[config.mk]
export PLATFORM = asap7
export DESIGN_NAME = div
export DESIGN_NICKNAME = d
export VERILOG_FILES = /design/src/rtl/div.sv
export SDC_FILE = /design/constraint.sdc
export NUM_CORES = 1
export LEC_CHECK = 0
export ABC_AREA = 1
export BUFFER_PORTS_ARGS = -buffer_cell BUFx2_ASAP7_75t_R
export CAP_MARGIN = 20
export CORE_MARGIN = 0.75
export CORE_UTILIZATION = 55
export CORNER = BC
export CTS_BUF_LIST = BUFx16f_ASAP7_75t_R
export DETAILED_ROUTE_END_ITERATION = 10
export PLACE_DENSITY = 0.79
export SLEW_MARGIN = 20
export SYNTH_ARGS = -nofsm -noshare
export SYNTH_HDL_FRONTEND = slang
export SYNTH_SLANG_ARGS = --single-unit
[constraint.sdc]
# times in ps, capacitances in fF
create_clock -name clk -period 432 [get_ports clk]
set_clock_uncertainty 10 [all_clocks]
set_input_delay 129.6 -clock clk [delete_from_list [all_inputs] [get_ports clk]]
set_output_delay 129.6 -clock clk [all_outputs]
set_load 2 [all_outputs]
[src/rtl/div.sv]
// -----------------------------------------------------------------------------
// div -- iterative 32-bit divider for the RV32M DIV/DIVU/REM/REMU ops.
//
// A restoring shift-subtract divider that works on operand magnitudes and
// produces one quotient bit per cycle. An accepted operation with a nonzero
// divisor spends 32 cycles in CALC, then one cycle in DONE. Divide-by-zero
// skips CALC and goes straight to DONE. Signs are applied to the magnitude
// results when the final iteration completes.
//
// Ports
//   clk         : clock, rising edge
//   rst_n       : asynchronous active-low reset
//   start_i     : request a division (sampled only in IDLE)
//   op_i[2:0]   : funct3 -- 100 DIV, 101 DIVU, 110 REM, 111 REMU
//   dividend_i  : rs1 data
//   divisor_i   : rs2 data
//   rd_i        : destination register tag
//   abort_i     : pipeline flush, cancels any operation in progress
//   busy_o      : high in CALC and DONE
//   ready_o     : one-cycle pulse, result_o/rd_o valid
//   result_o    : quotient (DIV/DIVU) or remainder (REM/REMU), held until next DONE
//   rd_o        : tag of the completed operation, held until next DONE
// -----------------------------------------------------------------------------
module div (
  input  logic        clk,
  input  logic        rst_n,
  input  logic        start_i,
  input  logic [2:0]  op_i,
  input  logic [31:0] dividend_i,
  input  logic [31:0] divisor_i,
  input  logic [4:0]  rd_i,
  input  logic        abort_i,
  output logic        busy_o,
  output logic        ready_o,
  output logic [31:0] result_o,
  output logic [4:0]  rd_o
);

  typedef enum logic [1:0] {
    ST_IDLE = 2'd0,
    ST_CALC = 2'd1,
    ST_DONE = 2'd2
  } state_e;

  state_e      state_q, state_d;
  logic [5:0]  cnt_q, cnt_d;
  logic [32:0] rem_q, rem_d;       // partial remainder
  logic [31:0] quo_q, quo_d;       // dividend bits shift out, quotient bits shift in
  logic [31:0] dvs_q, dvs_d;       // divisor magnitude
  logic        is_rem_q, is_rem_d;
  logic        q_neg_q, q_neg_d;
  logic        r_neg_q, r_neg_d;
  logic [4:0]  tag_q, tag_d;
  logic [31:0] result_q, result_d;
  logic [4:0]  rd_q, rd_d;

  // Operand decode for the accept cycle
  logic        accept;
  logic        op_signed;
  logic        a_neg, b_neg;
  logic [31:0] a_mag, b_mag;

  assign accept    = (state_q == ST_IDLE) && start_i && op_i[2] && !abort_i;
  assign op_signed = ~op_i[0];
  assign a_neg     = op_signed & dividend_i[31];
  assign b_neg     = op_signed & divisor_i[31];
  assign a_mag     = a_neg ? (~dividend_i + 32'd1) : dividend_i;
  assign b_mag     = b_neg ? (~divisor_i + 32'd1) : divisor_i;

  // One restoring iteration. The remainder is always below the divisor, so
  // the shifted value fits in 33 bits; bit 33 of the trial difference is the
  // borrow that says the subtraction must be undone.
  logic [33:0] rem_shift;
  logic [33:0] trial;
  logic        fits;
  logic [32:0] rem_step;
  logic [31:0] quo_step;
  logic [31:0] q_fin, r_fin;

  assign rem_shift = {rem_q, quo_q[31]};
  assign trial     = rem_shift - {2'b00, dvs_q};
  assign fits      = ~trial[33];
  assign rem_step  = fits ? trial[32:0] : rem_shift[32:0];
  assign quo_step  = {quo_q[30:0], fits};

  // Sign fix-up applied to the values produced by the last iteration
  assign q_fin = q_neg_q ? (~quo_step + 32'd1) : quo_step;
  assign r_fin = r_neg_q ? (~rem_step[31:0] + 32'd1) : rem_step[31:0];

  always_comb begin
    state_d  = state_q;
    cnt_d    = cnt_q;
    rem_d    = rem_q;
    quo_d    = quo_q;
    dvs_d    = dvs_q;
    is_rem_d = is_rem_q;
    q_neg_d  = q_neg_q;
    r_neg_d  = r_neg_q;
    tag_d    = tag_q;
    result_d = result_q;
    rd_d     = rd_q;

    case (state_q)
      ST_IDLE: begin
        if (accept) begin
          tag_d    = rd_i;
          is_rem_d = op_i[1];
          q_neg_d  = a_neg ^ b_neg;
          r_neg_d  = a_neg;
          dvs_d    = b_mag;
          rem_d    = 33'd0;
          quo_d    = a_mag;
          cnt_d    = 6'd0;
          if (divisor_i == 32'd0) begin
            // Divide by zero: quotient all ones, remainder is the raw dividend
            state_d  = ST_DONE;
            result_d = op_i[1] ? dividend_i : 32'hFFFF_FFFF;
            rd_d     = rd_i;
          end else begin
            state_d = ST_CALC;
          end
        end
      end

      ST_CALC: begin
        if (abort_i) begin
          state_d = ST_IDLE;
        end else begin
          rem_d = rem_step;
          quo_d = quo_step;
          if (cnt_q == 6'd31) begin
            state_d  = ST_DONE;
            result_d = is_rem_q ? r_fin : q_fin;
            rd_d     = tag_q;
          end else begin
            cnt_d = cnt_q + 6'd1;
          end
        end
      end

      ST_DONE: begin
        state_d = ST_IDLE;
      end

      default: begin
        state_d = ST_IDLE;
      end
    endcase
  end

  always_ff @(posedge clk or negedge rst_n) begin
    if (!rst_n) begin
      state_q  <= ST_IDLE;
      cnt_q    <= 6'd0;
      rem_q    <= 33'd0;
      quo_q    <= 32'd0;
      dvs_q    <= 32'd0;
      is_rem_q <= 1'b0;
      q_neg_q  <= 1'b0;
      r_neg_q  <= 1'b0;
      tag_q    <= 5'd0;
      result_q <= 32'd0;
      rd_q     <= 5'd0;
    end else begin
      state_q  <= state_d;
      cnt_q    <= cnt_d;
      rem_q    <= rem_d;
      quo_q    <= quo_d;
      dvs_q    <= dvs_d;
      is_rem_q <= is_rem_d;
      q_neg_q  <= q_neg_d;
      r_neg_q  <= r_neg_d;
      tag_q    <= tag_d;
      result_q <= result_d;
      rd_q     <= rd_d;
    end
  end

  assign busy_o   = (state_q != ST_IDLE);
  // A flush arriving in the DONE cycle kills the completion pulse.
  assign ready_o  = (state_q == ST_DONE) && !abort_i;
  assign result_o = result_q;
  assign rd_o     = rd_q;

endmodule

# After elaboration in Yosys (flattened, before gate mapping)
# Cells that the tools add are included.
[word_totals] regBits=150 inputBits=76
[op_classes] bitwise_logic=9 n_reduce_logical=14 n_mux=32 addsub=6 eq_ne=9
[ops] cell="32-bit 2-to-1 mux" count=12
[ops] cell="32-bit by 1-bit adder with 32-bit output, second input constant" count=4
[ops] cell="32-bit NOT" count=4
[ops] cell="32-bit case mux with 2 select lines" count=2
[ops] cell="33-bit 2-to-1 mux" count=3
[ops] cell="33-bit case mux with 2 select lines" count=1
[ops] cell="34-bit by 32-bit subtractor with 34-bit output" count=1
[ops] cell="32-bit logical NOT" count=1
[ops] cell="5-bit 2-to-1 mux" count=4
[ops] cell="6-bit 2-to-1 mux" count=3
[ops] cell="6-bit case mux with 2 select lines" count=1
[ops] cell="5-bit case mux with 2 select lines" count=1
[ops] cell="2-bit 2-to-1 mux" count=4
[ops] cell="2-bit != test, second input constant" count=4
[ops] cell="6-bit by 1-bit adder with 6-bit output, second input constant" count=1
[ops] cell="6-bit by 5-bit == test with 1-bit output, second input constant" count=1
[ops] cell="5-bit AND reduction" count=1
[ops] cell="1-bit logical AND" count=4
[ops] cell="2-bit case mux with 2 select lines" count=1
[ops] cell="2-bit AND reduction" count=2
[ops] cell="4-bit AND reduction" count=1
[ops] cell="2-bit nonzero test" count=2
[ops] cell="3-bit != test, second input constant" count=1
[ops] cell="3-bit AND reduction" count=1
[ops] cell="8 further kinds" count=10

# Logic depth before layout (Yosys ltp)
# Gate-level depths: netlist of the first run.
[depth] ltp_word=9 depth_mapped=27 ltp_nobuf=24

# Least setup slack after synthesis of the first run
# OpenSTA, ideal clock, no wires.
[synth_timing] path_type="in2reg" start="in divisor_i[0]" end="reg result_q[10] (netlist: result_o[10])" n_path_buf=2 t_arrival_ps=435.2 path_slack_ps=-28.6 setup_ps=15.4 cell_stages=15 t_required_ps=406.6 path_cell_list="NOR2x1 > AND3x1 > AND3x1 > NAND2x1 > NOR2x1 > AND2x2 > AND4x1 > NAND2x1 > OR4x1 > NOR2x1 > AO21x1 > NAND2x1 > BUFx2 > BUFx2 > OAI21x1"
[synth_via] elab_chain_cells=3
[synth_lines] item="start, declared" line="30" text="input logic [31:0] divisor_i,"
[synth_lines] item="32-bit logical NOT" line="114" text="if (divisor_i == 32'd0) begin"
[synth_lines] item="2-bit by 1-bit != test with 1-bit output (no source line)"
[synth_lines] item="5-bit AND reduction (no source line)"
[synth_lines] item="end signal, assigned" line="174" text="result_q <= result_d;"
[synth_lines] item="end, declared" line="54" text="logic [31:0] result_q, result_d;"
# Every way passes these cells.
# A chain may end at the register's enable or synchronous reset.

# Worst setup path after layout of the first run
[layout_timing] start="reg dvs_q[0]" end="reg result_q[15] (netlist: result_o[15])"
[layout_via] elab_chain_cells=9
[layout_lines] item="start, declared" line="49" text="logic [31:0] dvs_q, dvs_d;"
[layout_lines] item="start signal, assigned" line="169" text="dvs_q <= dvs_d;"
[layout_lines] item="34-bit by 32-bit subtractor with 34-bit output (*)" line="81" text="assign trial = rem_shift - {2'b00, dvs_q};"
[layout_lines] item="33-bit 2-to-1 mux or 1-bit NOT (tied branches)" line="83, 82"
[layout_lines] item="32-bit NOT, on equally long branches" line="88, 87"
[layout_lines] item="32-bit by 1-bit adder with 32-bit output, on equally long branches" line="88, 87"
[layout_lines] item="32-bit 2-to-1 mux, on equally long branches" line="88, 87"
[layout_lines] item="32-bit 2-to-1 mux (*)" line="133" text="result_d = is_rem_q ? r_fin : q_fin;"
[layout_lines] item="32-bit 2-to-1 mux (*)" line="131" text="if (cnt_q == 6'd31) begin"
[layout_lines] item="32-bit 2-to-1 mux (*)" line="126" text="if (abort_i) begin"
[layout_lines] item="32-bit case mux with 2 select lines (*)" line="103" text="case (state_q)"
# Every way passes the cells marked *; elsewhere a longest branch is shown, timed or not. The select of a mux whose other input is x is not followed.

==> flow_summary.html, run 1 <==
<table>
<tr><th>Metric</th><th>Value</th></tr>
<tr><th colspan="2">Detailed routing</th></tr>
<tr><td>Wire length per cell after detailed routing</td><td>2.25 µm</td></tr>
<tr><td>Wirelength, routed</td><td>5.70 mm</td></tr>
<tr><td>Vias per std cell</td><td>7.40</td></tr>
<tr><td>Total number of vias</td><td>18800</td></tr>
<tr><td>DR iter-0 viols</td><td>about 330</td></tr>
<tr><td>First-pass detailed-route iteration total</td><td>5</td></tr>
<tr><td>ANT nets after route</td><td>0</td></tr>
<tr><td>DRC violation count after routing</td><td>0</td></tr>
<tr><th colspan="2">Placed design</th></tr>
<tr><td>Number of buffers inserted by port buffering</td><td>roughly 110</td></tr>
<tr><td>GP Congestion</td><td>0.619</td></tr>
<tr><td>Detailed placer's ending HPWL</td><td>4.59 mm</td></tr>
<tr><th colspan="2">Clock tree</th></tr>
<tr><td>H-tree depth</td><td>4</td></tr>
<tr><td>Clock Latency Late Sink</td><td>51 ps</td></tr>
<tr><td>Clock tree from TritonCTS</td><td>done</td></tr>
<tr><td>Clock transition time at the flip-flop clock pins of the worst setup and hold paths</td><td>about 12 ps</td></tr>
<tr><td>Total clock sinks</td><td>150</td></tr>
<tr><td>Number of buffers on the longest clock path</td><td>2</td></tr>
<tr><td>Library cell used as clock root buffer</td><td>BUFx16f_ASAP7_75t_R</td></tr>
<tr><td>Cts bufs inserted</td><td>17</td></tr>
<tr><th colspan="2">Timing</th></tr>
<tr><td>Measured slew at the worst slew-check pin</td><td>195 ps</td></tr>
<tr><td>RSZ-0062 raised after global routing</td><td>true</td></tr>
<tr><td>Hold violation count in the final report</td><td>0</td></tr>
<tr><td>Final setup violation count</td><td>0</td></tr>
<tr><td>Max Clk Rate</td><td>2330 MHz</td></tr>
<tr><td>Slew Limit Fails</td><td>0</td></tr>
<tr><td>Final Hold Slack</td><td>approximately 29 ps</td></tr>
<tr><td>Max_slew headroom</td><td>0.390</td></tr>
<tr><td>Final clock period utilization by the worst path</td><td>0.995</td></tr>
<tr><td>Period minus WS final</td><td>between 400 and 500 ps</td></tr>
<tr><th colspan="2">Worst setup path</th></tr>
<tr><td>CP max FO</td><td>10</td></tr>
<tr><td>Crit-path most repeated cell</td><td>AOI21x1_ASAP7_75t_R</td></tr>
<tr><td>Critical path class</td><td>register to register</td></tr>
<tr><td>Largest stage delay on the critical path</td><td>44 ps</td></tr>
<tr><td>Critical path capture point type</td><td>register</td></tr>
<tr><td>Category of the worst setup path launch point</td><td>register</td></tr>
<tr><td>Required arrival time at the worst endpoint</td><td>457 ps</td></tr>
<tr><td>Slowest stage cell, crit path</td><td>DFFASRHQNx1_ASAP7_75t_R</td></tr>
<tr><td>Data arrival time at the worst-slack endpoint</td><td>454 ps</td></tr>
<tr><td>Worst path cell trace</td><td>INVx1 &gt; NAND2x1 &gt; INVx1 &gt; FAx1 &gt; BUFx3 &gt; NAND2x2 &gt; AOI21x1 &gt; AOI21x1 &gt; OAI21x1 &gt; AOI21x1 &gt; AOI21x1 &gt; NOR2x2 &gt; BUFx4f &gt; NAND2x1 &gt; NAND2x1 &gt; NAND2x2 &gt; INVx1 &gt; NAND2x1 &gt; NOR2x2 &gt; NAND2x2 &gt; AND2x4 &gt; OA21x2 &gt; AOI21x1 &gt; OAI21x1</td></tr>
<tr><th colspan="2">Hold path</th></tr>
<tr><td>Worst Hold Class</td><td>register to register</td></tr>
<tr><th colspan="2">Final layout</th></tr>
<tr><td>Ant. Diodes</td><td>0</td></tr>
<tr><td>Layout Nets</td><td>2449</td></tr>
<tr><td>Leading cell types in the layout, fill and taps excluded</td><td>NAND2x1_ASAP7_75t_R, INVx1_ASAP7_75t_R, NOR2x1_ASAP7_75t_R, AO21x1_ASAP7_75t_R, OAI21x1_ASAP7_75t_R</td></tr>
<tr><td>Fraction of final layout cells with drive strength greater than 1</td><td>0.276</td></tr>
<tr><td>Most common cell after layout, fill and taps aside</td><td>NAND2x1_ASAP7_75t_R</td></tr>
<tr><td>Layout-stage area growth over the synthesis result</td><td>15.2%</td></tr>
<tr><th colspan="2">Yosys</th></tr>
<tr><td>Library cell with the largest summed area after synthesis</td><td>DFFASRHQNx1_ASAP7_75t_R</td></tr>
<tr><td>Total standard cell area after synthesis</td><td>239 µm²</td></tr>
<tr><td>Top-area cell type share of the netlist area</td><td>0.238</td></tr>
<tr><td>Sequential cell area fraction in the yosys report</td><td>0.238</td></tr>
<tr><td>Post-synthesis cell count</td><td>2030</td></tr>
<tr><td>Share of synthesized flip-flops with an asynchronous set or reset</td><td>1.00</td></tr>
<tr><td>Number of distinct library cells after synthesis</td><td>47</td></tr>
<tr><td>Syn avg cell area</td><td>0.118 µm²</td></tr>
<tr><td>Register bit total from synthesis</td><td>150</td></tr>
<tr><td>Synthesis warning total</td><td>1</td></tr>
<tr><td>Leading cell types by total area after synthesis</td><td>DFFASRHQNx1_ASAP7_75t_R, NAND2x1_ASAP7_75t_R, OAI21x1_ASAP7_75t_R, NOR2x1_ASAP7_75t_R, AO21x1_ASAP7_75t_R</td></tr>
<tr><td>Most common flop cell mapped by yosys</td><td>DFFASRHQNx1_ASAP7_75t_R</td></tr>
<tr><th colspan="2">Floorplan</th></tr>
<tr><td>Die extent in x</td><td>~22 µm</td></tr>
<tr><td>Core ar.</td><td>between 400 and 500 µm²</td></tr>
<tr><td>Total Die Area</td><td>499 µm²</td></tr>
<tr><td>Starting density of the core</td><td>0.560</td></tr>
<tr><td>Die Y-Extent</td><td>22.3 µm</td></tr>
<tr><td>Site row count</td><td>76</td></tr>
<tr><td>IO Pins</td><td>roughly 120</td></tr>
<tr><th colspan="2">Run</th></tr>
<tr><td>Max-cap viol count</td><td>0</td></tr>
<tr><th colspan="2">GRT</th></tr>
<tr><td>GR Util M3</td><td>0.276</td></tr>
<tr><td>Pin count of the biggest net entering global routing</td><td>73</td></tr>
<tr><td>Highest-utilization routing layer at the global route stage</td><td>M2</td></tr>
<tr><td>Number of global-route vias before repair</td><td>approximately 17000</td></tr>
<tr><td>First-pass GRT wire length</td><td>8.82 mm</td></tr>
<tr><td>M4 track demand over resource in global routing</td><td>0.0394</td></tr>
<tr><td>Global-route usage over all layers</td><td>0.139</td></tr>
<tr><td>Aggregate global routing overflow</td><td>0</td></tr>
<tr><td>M2 routing resource usage after global routing</td><td>0.335</td></tr>
<tr><th colspan="2">Status</th></tr>
<tr><td>Outcome</td><td>complete, no violations</td></tr>
</table>
-- routing by layer --
layer  vias up  wire length [µm]  share of wire
M5           4               104          0.018
M3        1351              2780           0.49
M4          93               788           0.14
M1        7106                 -              -
M7           -                 1        0.00018
M2       10200              2010           0.35
M6           2                 8         0.0014
-- cell families after synthesis --
logic type,Yosys count,synth area share
flip-flops,150,0.238
AND/OR/NAND/NOR,752,0.301
other,1,0.000183
AO/OA/AOI/OAI,616,0.275
adder cells (fa/ha/maj),1,0.000854
buffers and inverters,363,0.0856
XOR/XNOR,147,0.0991
-- synth_stat cells (5+ instances only) --
cell and count:
AND2x2_ASAP7_75t_R 54, AND3x1_ASAP7_75t_R 60, AND4x1_ASAP7_75t_R 6, AO21x1_ASAP7_75t_R 216, AO22x1_ASAP7_75t_R 17, AO32x1_ASAP7_75t_R 19, AOI21x1_ASAP7_75t_R 98, AOI22x1_ASAP7_75t_R 5
BUFx2_ASAP7_75t_R 80, BUFx3_ASAP7_75t_R 10, BUFx6f_ASAP7_75t_R 5, DFFASRHQNx1_ASAP7_75t_R 150, INVx1_ASAP7_75t_R 247, INVx2_ASAP7_75t_R 12, NAND2x1_ASAP7_75t_R 278, NAND2x2_ASAP7_75t_R 26
NAND3x1_ASAP7_75t_R 24, NOR2x1_ASAP7_75t_R 235, NOR2x2_ASAP7_75t_R 23, NOR3x1_ASAP7_75t_R 9, OA21x2_ASAP7_75t_R 42, OAI21x1_ASAP7_75t_R 204, OAI22x1_ASAP7_75t_R 6, OR2x2_ASAP7_75t_R 10
OR4x1_ASAP7_75t_R 13, XNOR2x2_ASAP7_75t_R 33, XOR2x1_ASAP7_75t_R 7, XOR2x2_ASAP7_75t_R 106
-- area by class of cell --
| cell class | instances | area [µm²] |
|---|---|---|
| clock buffer | 17 | 5.45 |
| clock inverter | 15 | 3.11 |
| fill | 2212 | 151 |
| inverter | 262 | 11.8 |
| multi-input combinational | 1516 | 163 |
| sequential | 150 | 56.9 |
| tap | 152 | 4.43 |
| tie | 150 | 6.56 |
| timing repair buffer | 275 | 24.0 |
-- per-stage QoR --
step	std cells	instance area, µm²	setup WS [ps]	util	setup TNS, ps
after floorplan	2179	246	2.08	-	0
after global placement	2479	263	-10.5	0.616	-159
after detailed placement	2479	263	-12.6	0.616	-262
after CTS	2520	272	-1.01	0.639	-2.70
after global routing	2537	275	-12.9	0.646	-214
final	2537	275	2.28	0.646	0
-- timing repair --
action,4_1_cts,5_1_grt
setup endpoints to repair,18,27
hold buffers,0,0
gates cloned,0,1
resized for setup,5,29
setup buffers,9,16
pin swaps,6,19
-- worst max-delay path, delay by kind of cell, from the launching register on --
kind	cells	cell delay, ps
fa+ha+maj	1	20
flops	1	44
buf+inv	5	74
compound gates	8	117
simple gates	10	141
-- final timing paths --
kind,slack [ps],start,end,cells after the start
max reg2reg,2,dvs_q[0]$_DFFE_PN0P_,result_o[15]$_DFFE_PN0P_,24
min,29,cnt_q[5]$_DFFE_PN0P_,cnt_q[5]$_DFFE_PN0P_,1
max,2,dvs_q[0]$_DFFE_PN0P_,result_o[15]$_DFFE_PN0P_,24
min in group asynchronous,80,rst_n,dvs_q[15]$_DFFE_PN0P_,1
min reg2reg,29,cnt_q[5]$_DFFE_PN0P_,cnt_q[5]$_DFFE_PN0P_,1
max in group asynchronous,248,rst_n,result_o[31]$_DFFE_PN0P_,2
-- state kept, by name, indices dropped and copies added, names as in the netlist --
name,cells
result_o,32
rem_q,33
dvs_q,32
tag_q,5
q_neg_q,1
is_rem_q,1
quo_q,32
r_neg_q,1
rd_o,5
cnt_q,6
state_q,2
Power of run 1 is not shown: default switching activity piles up to over one toggle a cycle in this logic, so the estimate is an artifact.
==> inputs of run 2 (changes only) <==
--- a/config.mk
+++ b/config.mk
@@ -5,7 +5,6 @@
 export SDC_FILE = /design/constraint.sdc
 export NUM_CORES = 1
 export LEC_CHECK = 0
-export ABC_AREA = 1
 export BUFFER_PORTS_ARGS = -buffer_cell BUFx2_ASAP7_75t_R
 export CAP_MARGIN = 20
 export CORE_MARGIN = 0.75
==> flow_summary.html, run 2 <==
<table>
<tr><th>Metric</th><th>Value</th></tr>
<tr><th colspan="2">Status</th></tr>
<tr><td>Outcome</td><td>finished, violations left</td></tr>
<tr><td>Violated checks</td><td>setup timing</td></tr>
<tr><th colspan="2">Detailed routing</th></tr>
<tr><td>First-pass detailed-route iteration total</td><td>4</td></tr>
<tr><td>DR iter-0 viols</td><td>567</td></tr>
<tr><td>Wire length on M4</td><td>754 µm</td></tr>
<tr><td>Wire length on M2</td><td>1.83 mm</td></tr>
<tr><td>Total number of vias</td><td>18500</td></tr>
<tr><td>Wirelength, routed</td><td>5.66 mm</td></tr>
<tr><td>Wire length per cell after detailed routing</td><td>2.47 µm</td></tr>
<tr><td>Wire length on M3</td><td>approximately 2.9 mm</td></tr>
<tr><td>Vias per std cell</td><td>8.06</td></tr>
<tr><td>ANT nets after route</td><td>0</td></tr>
<tr><td>DRC violation count after routing</td><td>0</td></tr>
<tr><th colspan="2">Yosys</th></tr>
<tr><td>Leading cell type by number of instances after synthesis</td><td>AO21x1_ASAP7_75t_R</td></tr>
<tr><td>Total standard cell area after synthesis</td><td>213 µm²</td></tr>
<tr><td>Commonest cells in the netlist</td><td>AO21x1_ASAP7_75t_R, DFFASRHQNx1_ASAP7_75t_R, XNOR2x2_ASAP7_75t_R</td></tr>
<tr><td>Most common flop cell mapped by yosys</td><td>DFFASRHQNx1_ASAP7_75t_R</td></tr>
<tr><td>Library cell with the largest summed area after synthesis</td><td>DFFASRHQNx1_ASAP7_75t_R</td></tr>
<tr><td>Share of synthesized flip-flops with an asynchronous set or reset</td><td>1.00</td></tr>
<tr><td>Register bit total from synthesis</td><td>150</td></tr>
<tr><td>Synthesis warning total</td><td>1</td></tr>
<tr><td>Top-area cell type share of the netlist area</td><td>0.267</td></tr>
<tr><td>Leading cell types by total area after synthesis</td><td>DFFASRHQNx1_ASAP7_75t_R, XNOR2x2_ASAP7_75t_R, AO21x1_ASAP7_75t_R, OA21x2_ASAP7_75t_R, AND2x2_ASAP7_75t_R</td></tr>
<tr><td>Post-synthesis cell count</td><td>1666</td></tr>
<tr><td>Sequential cell area fraction in the yosys report</td><td>0.267</td></tr>
<tr><td>Syn avg cell area</td><td>0.128 µm²</td></tr>
<tr><td>Number of distinct library cells after synthesis</td><td>43</td></tr>
<tr><th colspan="2">Clock tree</th></tr>
<tr><td>Cts bufs inserted</td><td>17</td></tr>
<tr><td>Number of buffers on the longest clock path</td><td>2</td></tr>
<tr><td>Total clock sinks</td><td>150</td></tr>
<tr><td>Clock Latency Late Sink</td><td>approximately 50 ps</td></tr>
<tr><td>Library cell used as clock root buffer</td><td>BUFx16f_ASAP7_75t_R</td></tr>
<tr><td>CTS Hold Bufs</td><td>0</td></tr>
<tr><td>Clock transition time at the flip-flop clock pins of the worst setup and hold paths</td><td>10 ps</td></tr>
<tr><td>Clock tree from TritonCTS</td><td>done</td></tr>
<tr><td>H-tree depth</td><td>4</td></tr>
<tr><th colspan="2">GRT</th></tr>
<tr><td>Number of global-route vias before repair</td><td>between 15000 and 20000</td></tr>
<tr><td>Aggregate global routing overflow</td><td>0</td></tr>
<tr><td>First-pass GRT wire length</td><td>just under 9 mm</td></tr>
<tr><td>Pin count of the biggest net entering global routing</td><td>72</td></tr>
<tr><td>Global-route usage over all layers</td><td>0.151</td></tr>
<tr><th colspan="2">Worst setup path</th></tr>
<tr><td>Reg2reg path depth</td><td>16</td></tr>
<tr><td>Reg-to-reg critical path endpoint</td><td>result_o[19]$_DFFE_PN0P_</td></tr>
<tr><td>CP max FO</td><td>6</td></tr>
<tr><td>Required arrival time at the worst endpoint</td><td>453 ps</td></tr>
<tr><td>Critical path class</td><td>input port to register</td></tr>
<tr><td>Critical path capture point type</td><td>register</td></tr>
<tr><td>Category of the worst setup path launch point</td><td>input port</td></tr>
<tr><td>Slack of the worst reg-to-reg path</td><td>-28 ps</td></tr>
<tr><td>Data arrival time at the worst-slack endpoint</td><td>527 ps</td></tr>
<tr><td>RR Startpoint</td><td>dvs_q[0]$_DFFE_PN0P_</td></tr>
<tr><th colspan="2">Floorplan</th></tr>
<tr><td>Die extent in x</td><td>21.2 µm</td></tr>
<tr><td>Starting density of the core</td><td>0.558</td></tr>
<tr><td>IO Pins</td><td>115</td></tr>
<tr><td>Die Y-Extent</td><td>around 21 µm</td></tr>
<tr><td>Total Die Area</td><td>between 400 and 500 µm²</td></tr>
<tr><td>Site row count</td><td>72</td></tr>
<tr><td>Core ar.</td><td>382 µm²</td></tr>
<tr><th colspan="2">Final layout</th></tr>
<tr><td>Layout-stage area growth over the synthesis result</td><td>21.3%</td></tr>
<tr><td>Ant. Diodes</td><td>0</td></tr>
<tr><td>Register ranked first by flip-flop count</td><td>rem_q</td></tr>
<tr><td>Max FFs per register</td><td>33</td></tr>
<tr><td>Core utilization of the finished layout</td><td>0.678</td></tr>
<tr><td>Fraction of final layout cells with drive strength greater than 1</td><td>0.455</td></tr>
<tr><td>Layout Nets</td><td>between 2000 and 2500</td></tr>
<tr><td>Leading cell types in the layout, fill and taps excluded</td><td>BUFx3_ASAP7_75t_R, AO21x1_ASAP7_75t_R, DFFASRHQNx1_ASAP7_75t_R, TIEHIx1_ASAP7_75t_R, XNOR2x2_ASAP7_75t_R</td></tr>
<tr><td>Post-route non-filler standard cell count</td><td>2289</td></tr>
<tr><td>Most common cell after layout, fill and taps aside</td><td>BUFx3_ASAP7_75t_R</td></tr>
<tr><th colspan="2">Timing</th></tr>
<tr><td>Max_slew headroom</td><td>0.460</td></tr>
<tr><td>Hold violation count in the final report</td><td>0</td></tr>
<tr><td>RSZ-0062 raised after global routing</td><td>true</td></tr>
<tr><td>Period minus WS final</td><td>505 ps</td></tr>
<tr><td>Total negative setup slack</td><td>-2508 ps</td></tr>
<tr><td>Measured slew at the worst slew-check pin</td><td>173 ps</td></tr>
<tr><td>Final setup violation count</td><td>between 40 and 50</td></tr>
<tr><td>Final critical-path setup slack</td><td>-73.4 ps</td></tr>
<tr><td>Max Clk Rate</td><td>between 1500 and 2000 MHz</td></tr>
<tr><td>Final clock period utilization by the worst path</td><td>1.17</td></tr>
<tr><td>Slew Limit Fails</td><td>0</td></tr>
<tr><th colspan="2">Power and ir drop</th></tr>
<tr><td>Leak</td><td>169 nW</td></tr>
<tr><td>Power density over cell area</td><td>26100 nW/µm²</td></tr>
<tr><td>Post-layout total power</td><td>6.75 mW</td></tr>
<tr><td>Worst supply voltage drop on vdd</td><td>11.0 mV</td></tr>
<tr><th colspan="2">Hold path</th></tr>
<tr><td>Hold Path Stages</td><td>1</td></tr>
<tr><td>Worst Hold Class</td><td>register to register</td></tr>
<tr><td>Worst Hold Launch</td><td>result_o[8]$_DFFE_PN0P_</td></tr>
<tr><td>Worst Hold Path EP</td><td>result_o[8]$_DFFE_PN0P_</td></tr>
<tr><th colspan="2">Run</th></tr>
<tr><td>Max-cap viol count</td><td>0</td></tr>
<tr><th colspan="2">Placed design</th></tr>
<tr><td># placed instances</td><td>~2200</td></tr>
<tr><td>Pre-CTS setup slack</td><td>-141 ps</td></tr>
<tr><td>Number of buffers inserted by port buffering</td><td>114</td></tr>
<tr><td>GP Congestion</td><td>0.624</td></tr>
<tr><td>Detailed placer's ending HPWL</td><td>4.40 mm</td></tr>
</table>
## run 2: cell types whose count changed after synthesis, moves of 50 or more
| cell | before | now |
|---|---|---|
| AND2x2_ASAP7_75t_R | 54 | 104 |
| OA211x2_ASAP7_75t_R | 1 | 75 |
| NAND2x1_ASAP7_75t_R | 278 | 90 |
| XOR2x2_ASAP7_75t_R | 106 | 39 |
| OAI21x1_ASAP7_75t_R | 204 | 44 |
| INVx1_ASAP7_75t_R | 247 | 131 |
| XNOR2x2_ASAP7_75t_R | 33 | 137 |
| OR3x1_ASAP7_75t_R | 2 | 93 |
| NOR2x1_ASAP7_75t_R | 235 | 36 |
| OA21x2_ASAP7_75t_R | 42 | 109 |
| AOI21x1_ASAP7_75t_R | 98 | 27 |
## run 2: what timing repair did
item	in CTS	in global routing
cloned	3	0
setup buffers	8	5
resized for setup	26	3
endpoints found under the setup margin	45	45
endpoints found under the hold margin	0	0
pin swaps	8	5
## run 2: report_power, final
group | internal (mW) | leakage [nW] | switching, mW
clock | 0.375 | 6.29 | 0.254
combinational | 2.68 | 145 | 2.35
sequential | 0.850 | 17.2 | 0.238
total | 3.90 | 169 | 2.85
## run 2: per-stage QoR
| step | area [µm²] | hold slack (ps) |
|---|---|---|
| after floorplan | 220 | 26.9 |
| after global placement | 250 | 28.8 |
| after detailed placement | 250 | 29.0 |
| after CTS | 258 | 29.5 |
| after global routing | 259 | 30.6 |
| final | 259 | 29.8 |
## run 2: worst max-delay path by stage
stage	from	endpoint	slack [ps]	depth (start not counted)
after floorplan	divisor_i[0]	result_o[16]$_DFFE_PN0P_	-131	16
after global placement	divisor_i[0]	result_o[20]$_DFFE_PN0P_	-135	15
after detailed placement	divisor_i[0]	result_o[20]$_DFFE_PN0P_	-141	15
after CTS	divisor_i[0]	result_o[29]$_DFFE_PN0P_	-67	16
after global routing	divisor_i[0]	result_o[29]$_DFFE_PN0P_	-81	16
final	divisor_i[0]	result_o[16]$_DFFE_PN0P_	-73	16
## run 2: cell families after synthesis
kind of cell	after synthesis	synth area share
AND/OR/NAND/NOR	556	0.243
flip-flops	150	0.267
AO/OA/AOI/OAI	541	0.290
XOR/XNOR	176	0.132
buffers and inverters	235	0.0636
other	1	0.000205
adder cells (fa/ha/maj)	7	0.00465
## run 2: cell type report
cell class                 instances  area [µm²]
clock inverter                    14        1.28
multi-input combinational       1280         143
tie                              150        6.56
tap                              144        4.20
clock buffer                      17        5.45
fill                            2008         123
sequential                       150        56.9
inverter                         132        5.85
timing repair inverter             3       0.335
timing repair buffer             399        35.2
## run 2: worst max-delay path: stages
cell and delay (ps):
BUFx6f_ASAP7_75t_R 9, OR5x1_ASAP7_75t_R 40, OR4x1_ASAP7_75t_R 31, OR4x1_ASAP7_75t_R 29, OR5x1_ASAP7_75t_R 34, OR5x1_ASAP7_75t_R 32, OR5x1_ASAP7_75t_R 30, OR5x1_ASAP7_75t_R 31
OR2x2_ASAP7_75t_R 21, OA211x2_ASAP7_75t_R 23, AO221x2_ASAP7_75t_R 32, BUFx6f_ASAP7_75t_R 18, INVx6_ASAP7_75t_R 9, OA21x2_ASAP7_75t_R 16, OA21x2_ASAP7_75t_R 15, AO221x1_ASAP7_75t_R 17
## run 2: metal layers
metal	global-route usage	vias to the layer above	share of wire
M7	0	-	0
M6	0	0	0.00035
M5	0.0397	4	0.031
M4	0.0332	178	0.13
M3	0.320	1505	0.51
M2	0.339	10000	0.32
M1	-	6721	-
No activity file was read; power rests on OpenSTA's default activity.
==> inputs of run 3 (changes only) <==
--- a/config.mk
+++ b/config.mk
@@ -5,14 +5,14 @@
 export SDC_FILE = /design/constraint.sdc
 export NUM_CORES = 1
 export LEC_CHECK = 0
-export BUFFER_PORTS_ARGS = -buffer_cell BUFx2_ASAP7_75t_R
 export CAP_MARGIN = 20
 export CORE_MARGIN = 0.75
 export CORE_UTILIZATION = 55
 export CORNER = BC
 export CTS_BUF_LIST = BUFx16f_ASAP7_75t_R
 export DETAILED_ROUTE_END_ITERATION = 10
-export PLACE_DENSITY = 0.79
+export DONT_BUFFER_PORTS = 1
+export PLACE_DENSITY = 0.77
 export SLEW_MARGIN = 20
 export SYNTH_ARGS = -nofsm -noshare
 export SYNTH_HDL_FRONTEND = slang
==> flow_summary.html, run 3 (synthesis gave the netlist of run 2 again) <==
<table>
<tr><th>Metric</th><th>Value</th></tr>
<tr><th colspan="2">Timing</th></tr>
<tr><td>Final critical-path setup slack</td><td>-51.5 ps</td></tr>
<tr><td>Hold violation count in the final report</td><td>0</td></tr>
<tr><td>Slew Limit Fails</td><td>0</td></tr>
<tr><td>Measured slew at the worst slew-check pin</td><td>235 ps</td></tr>
<tr><td>Max Clk Rate</td><td>2070 MHz</td></tr>
<tr><td>RSZ-0062 raised after global routing</td><td>true</td></tr>
<tr><td>Period minus WS final</td><td>~480 ps</td></tr>
<tr><td>Final clock period utilization by the worst path</td><td>1.12</td></tr>
<tr><td>Total negative setup slack</td><td>-1634 ps</td></tr>
<tr><td>Final Hold Slack</td><td>29.9 ps</td></tr>
<tr><td>Max_slew headroom</td><td>0.266</td></tr>
<tr><td>Final setup violation count</td><td>39</td></tr>
<tr><th colspan="2">Final layout</th></tr>
<tr><td>Most common cell after layout, fill and taps aside</td><td>BUFx3_ASAP7_75t_R</td></tr>
<tr><td>Register ranked first by flip-flop count</td><td>rem_q</td></tr>
<tr><td>Max FFs per register</td><td>33</td></tr>
<tr><td>Core utilization of the finished layout</td><td>0.646</td></tr>
<tr><td>Ant. Diodes</td><td>0</td></tr>
<tr><td>Fraction of final layout cells with drive strength greater than 1</td><td>0.414</td></tr>
<tr><td>Post-route non-filler standard cell count</td><td>2135</td></tr>
<tr><td>Layout Nets</td><td>2055</td></tr>
<tr><td>Leading cell types in the layout, fill and taps excluded</td><td>BUFx3_ASAP7_75t_R, AO21x1_ASAP7_75t_R, DFFASRHQNx1_ASAP7_75t_R, TIEHIx1_ASAP7_75t_R, XNOR2x2_ASAP7_75t_R</td></tr>
<tr><td>Layout-stage area growth over the synthesis result</td><td>15.8%</td></tr>
<tr><th colspan="2">Clock tree</th></tr>
<tr><td>Total clock sinks</td><td>150</td></tr>
<tr><td>Clock Latency Late Sink</td><td>between 50 and 60 ps</td></tr>
<tr><td>Clock tree from TritonCTS</td><td>done</td></tr>
<tr><td>H-tree depth</td><td>4</td></tr>
<tr><td>Number of buffers on the longest clock path</td><td>2</td></tr>
<tr><td>Clock transition time at the flip-flop clock pins of the worst setup and hold paths</td><td>10 ps</td></tr>
<tr><td>Cts bufs inserted</td><td>17</td></tr>
<tr><td>Library cell used as clock root buffer</td><td>BUFx16f_ASAP7_75t_R</td></tr>
<tr><td>CTS Hold Bufs</td><td>0</td></tr>
<tr><th colspan="2">Floorplan</th></tr>
<tr><td>Total Die Area</td><td>449 µm²</td></tr>
<tr><td>Starting density of the core</td><td>0.558</td></tr>
<tr><td>Die extent in x</td><td>21.2 µm</td></tr>
<tr><td>Site row count</td><td>72</td></tr>
<tr><td>Die Y-Extent</td><td>21.2 µm</td></tr>
<tr><td>Core ar.</td><td>382 µm²</td></tr>
<tr><td>IO Pins</td><td>115</td></tr>
<tr><th colspan="2">Worst setup path</th></tr>
<tr><td>Data arrival time at the worst-slack endpoint</td><td>505 ps</td></tr>
<tr><td>Required arrival time at the worst endpoint</td><td>453 ps</td></tr>
<tr><td>Slowest stage cell, crit path</td><td>OR5x1_ASAP7_75t_R</td></tr>
<tr><td>Critical path class</td><td>input port to register</td></tr>
<tr><td>Slack of the worst reg-to-reg path</td><td>-30 ps</td></tr>
<tr><td>Buffers &amp; Inverters on Critical Path</td><td>3</td></tr>
<tr><td>Critical path capture point type</td><td>register</td></tr>
<tr><td>Worst path cell trace</td><td>OR5x1 &gt; OR4x1 &gt; OR4x1 &gt; OR5x1 &gt; OR5x1 &gt; OR5x1 &gt; OR5x1 &gt; OR2x2 &gt; OA211x2 &gt; AO221x2 &gt; BUFx6f &gt; INVx6 &gt; BUFx12f &gt; OA211x2 &gt; AO21x1</td></tr>
<tr><td>Largest stage delay on the critical path</td><td>34 ps</td></tr>
<tr><td>Crit-path most repeated cell</td><td>OR5x1_ASAP7_75t_R</td></tr>
<tr><td>CP max FO</td><td>13</td></tr>
<tr><td>Category of the worst setup path launch point</td><td>input port</td></tr>
<tr><td>RR Startpoint</td><td>dvs_q[0]$_DFFE_PN0P_</td></tr>
<tr><td>Family with the most delay on the worst path</td><td>simple AND/OR/NAND/NOR gates</td></tr>
<tr><td>Reg2reg path depth</td><td>18</td></tr>
<tr><td>Reg-to-reg critical path endpoint</td><td>result_o[30]$_DFFE_PN0P_</td></tr>
<tr><td>Total number of cells along the worst setup path</td><td>15</td></tr>
<tr><th colspan="2">Placed design</th></tr>
<tr><td># placed instances</td><td>2091</td></tr>
<tr><td>Detailed placer's ending HPWL</td><td>4.32 mm</td></tr>
<tr><td>Pre-CTS setup slack</td><td>-108 ps</td></tr>
<tr><td>GP Congestion</td><td>0.611</td></tr>
<tr><td>Number of buffers inserted by port buffering</td><td>0</td></tr>
<tr><th colspan="2">Detailed routing</th></tr>
<tr><td>Total number of vias</td><td>17800</td></tr>
<tr><td>First-pass detailed-route iteration total</td><td>7</td></tr>
<tr><td>Vias per std cell</td><td>8.36</td></tr>
<tr><td>DR iter-0 viols</td><td>roughly 540</td></tr>
<tr><td>DRC violation count after routing</td><td>0</td></tr>
<tr><td>ANT nets after route</td><td>0</td></tr>
<tr><td>Wire length per cell after detailed routing</td><td>2.63 µm</td></tr>
<tr><td>Wirelength, routed</td><td>between 5 and 6 mm</td></tr>
<tr><th colspan="2">Hold path</th></tr>
<tr><td>Hold Path Stages</td><td>1</td></tr>
<tr><td>Worst Hold Path EP</td><td>rem_q[31]$_DFFE_PN0P_</td></tr>
<tr><td>Worst Hold Launch</td><td>rem_q[31]$_DFFE_PN0P_</td></tr>
<tr><td>Worst Hold Class</td><td>register to register</td></tr>
<tr><th colspan="2">Run</th></tr>
<tr><td>Max-cap viol count</td><td>0</td></tr>
<tr><th colspan="2">Status</th></tr>
<tr><td>Outcome</td><td>finished, violations left</td></tr>
<tr><td>Violated checks</td><td>setup timing</td></tr>
<tr><th colspan="2">GRT</th></tr>
<tr><td>M4 track demand over resource in global routing</td><td>0.0407</td></tr>
<tr><td>First-pass GRT wire length</td><td>8.52 mm</td></tr>
<tr><td>Highest-utilization routing layer at the global route stage</td><td>M2</td></tr>
<tr><td>Number of global-route vias before repair</td><td>15800</td></tr>
<tr><td>Pin count of the biggest net entering global routing</td><td>151</td></tr>
<tr><td>M2 routing resource usage after global routing</td><td>0.335</td></tr>
<tr><td>Aggregate global routing overflow</td><td>0</td></tr>
<tr><td>GR Util M3</td><td>0.314</td></tr>
<tr><td>Global-route usage over all layers</td><td>0.149</td></tr>
<tr><th colspan="2">Power and ir drop</th></tr>
<tr><td>Net Switching</td><td>2.80 mW</td></tr>
<tr><td>Part of the power in the clock network</td><td>0.097</td></tr>
<tr><td>Worst supply voltage drop on vdd</td><td>approximately 11 mV</td></tr>
<tr><td>Switching part of the total</td><td>0.423</td></tr>
<tr><td>Cell internal power dissipation</td><td>roughly 3.8 mW</td></tr>
<tr><td>Sequential cell fraction of total power</td><td>0.164</td></tr>
<tr><td>Leak</td><td>between 150 and 200 nW</td></tr>
<tr><td>Power density over cell area</td><td>26800 nW/µm²</td></tr>
<tr><td>Combinational cell fraction of total power</td><td>0.738</td></tr>
</table>
[run 3: worst max-delay path by stage]
| stage | endpoint | start |
|---|---|---|
| floorplan | result_o[16]$_DFFE_PN0P_ | divisor_i[0] |
| global placement | result_o[20]$_DFFE_PN0P_ | divisor_i[0] |
| detailed placement | result_o[20]$_DFFE_PN0P_ | divisor_i[0] |
| CTS | result_o[29]$_DFFE_PN0P_ | divisor_i[0] |
| global route | result_o[5]$_DFFE_PN0P_ | divisor_i[0] |
| finish | result_o[5]$_DFFE_PN0P_ | divisor_i[0] |
[run 3: final cells by class]
cell class	count	area (µm²)
multi-input combinational	1280	143
fill	1988	135
sequential	150	56.9
timing repair buffer	245	22.8
tie	150	6.56
inverter	132	5.85
clock buffer	17	5.45
tap	144	4.20
clock inverter	15	1.69
timing repair inverter	2	0.219
[run 3: timing repair]
action	4_1_cts	5_1_grt
setup endpoints to repair	39	41
cloned	3	0
gates resized for setup	7	4
pin swaps	2	3
setup buffers	4	5
[run 3: metal layers]
layer,wire length [µm],up-vias
M2,1810,9757
M4,789,159
M1,-,6411
M6,3,0
M3,2850,1513
M7,0,-
M5,166,2
[run 3: power groups by stage]
stage                     Clock [mW]  Combinational, mW  Sequential [mW]
after floorplan                    0               3.70             1.06
after global placement             0               4.76             1.09
after detailed placement           0               4.80             1.09
after CTS                      0.648               4.83             1.08
after global routing           0.663               5.02             1.10
final                          0.644               4.88             1.09
[run 3: stage by stage]
| stage | power, mW | cell area [µm²] |
|---|---|---|
| after floorplan | 4.76 | 220 |
| after detailed placement | 5.89 | 238 |
| after CTS | 6.56 | 246 |
| after global routing | 6.78 | 247 |
| final | 6.61 | 247 |
| after global placement | 5.85 | 238 |
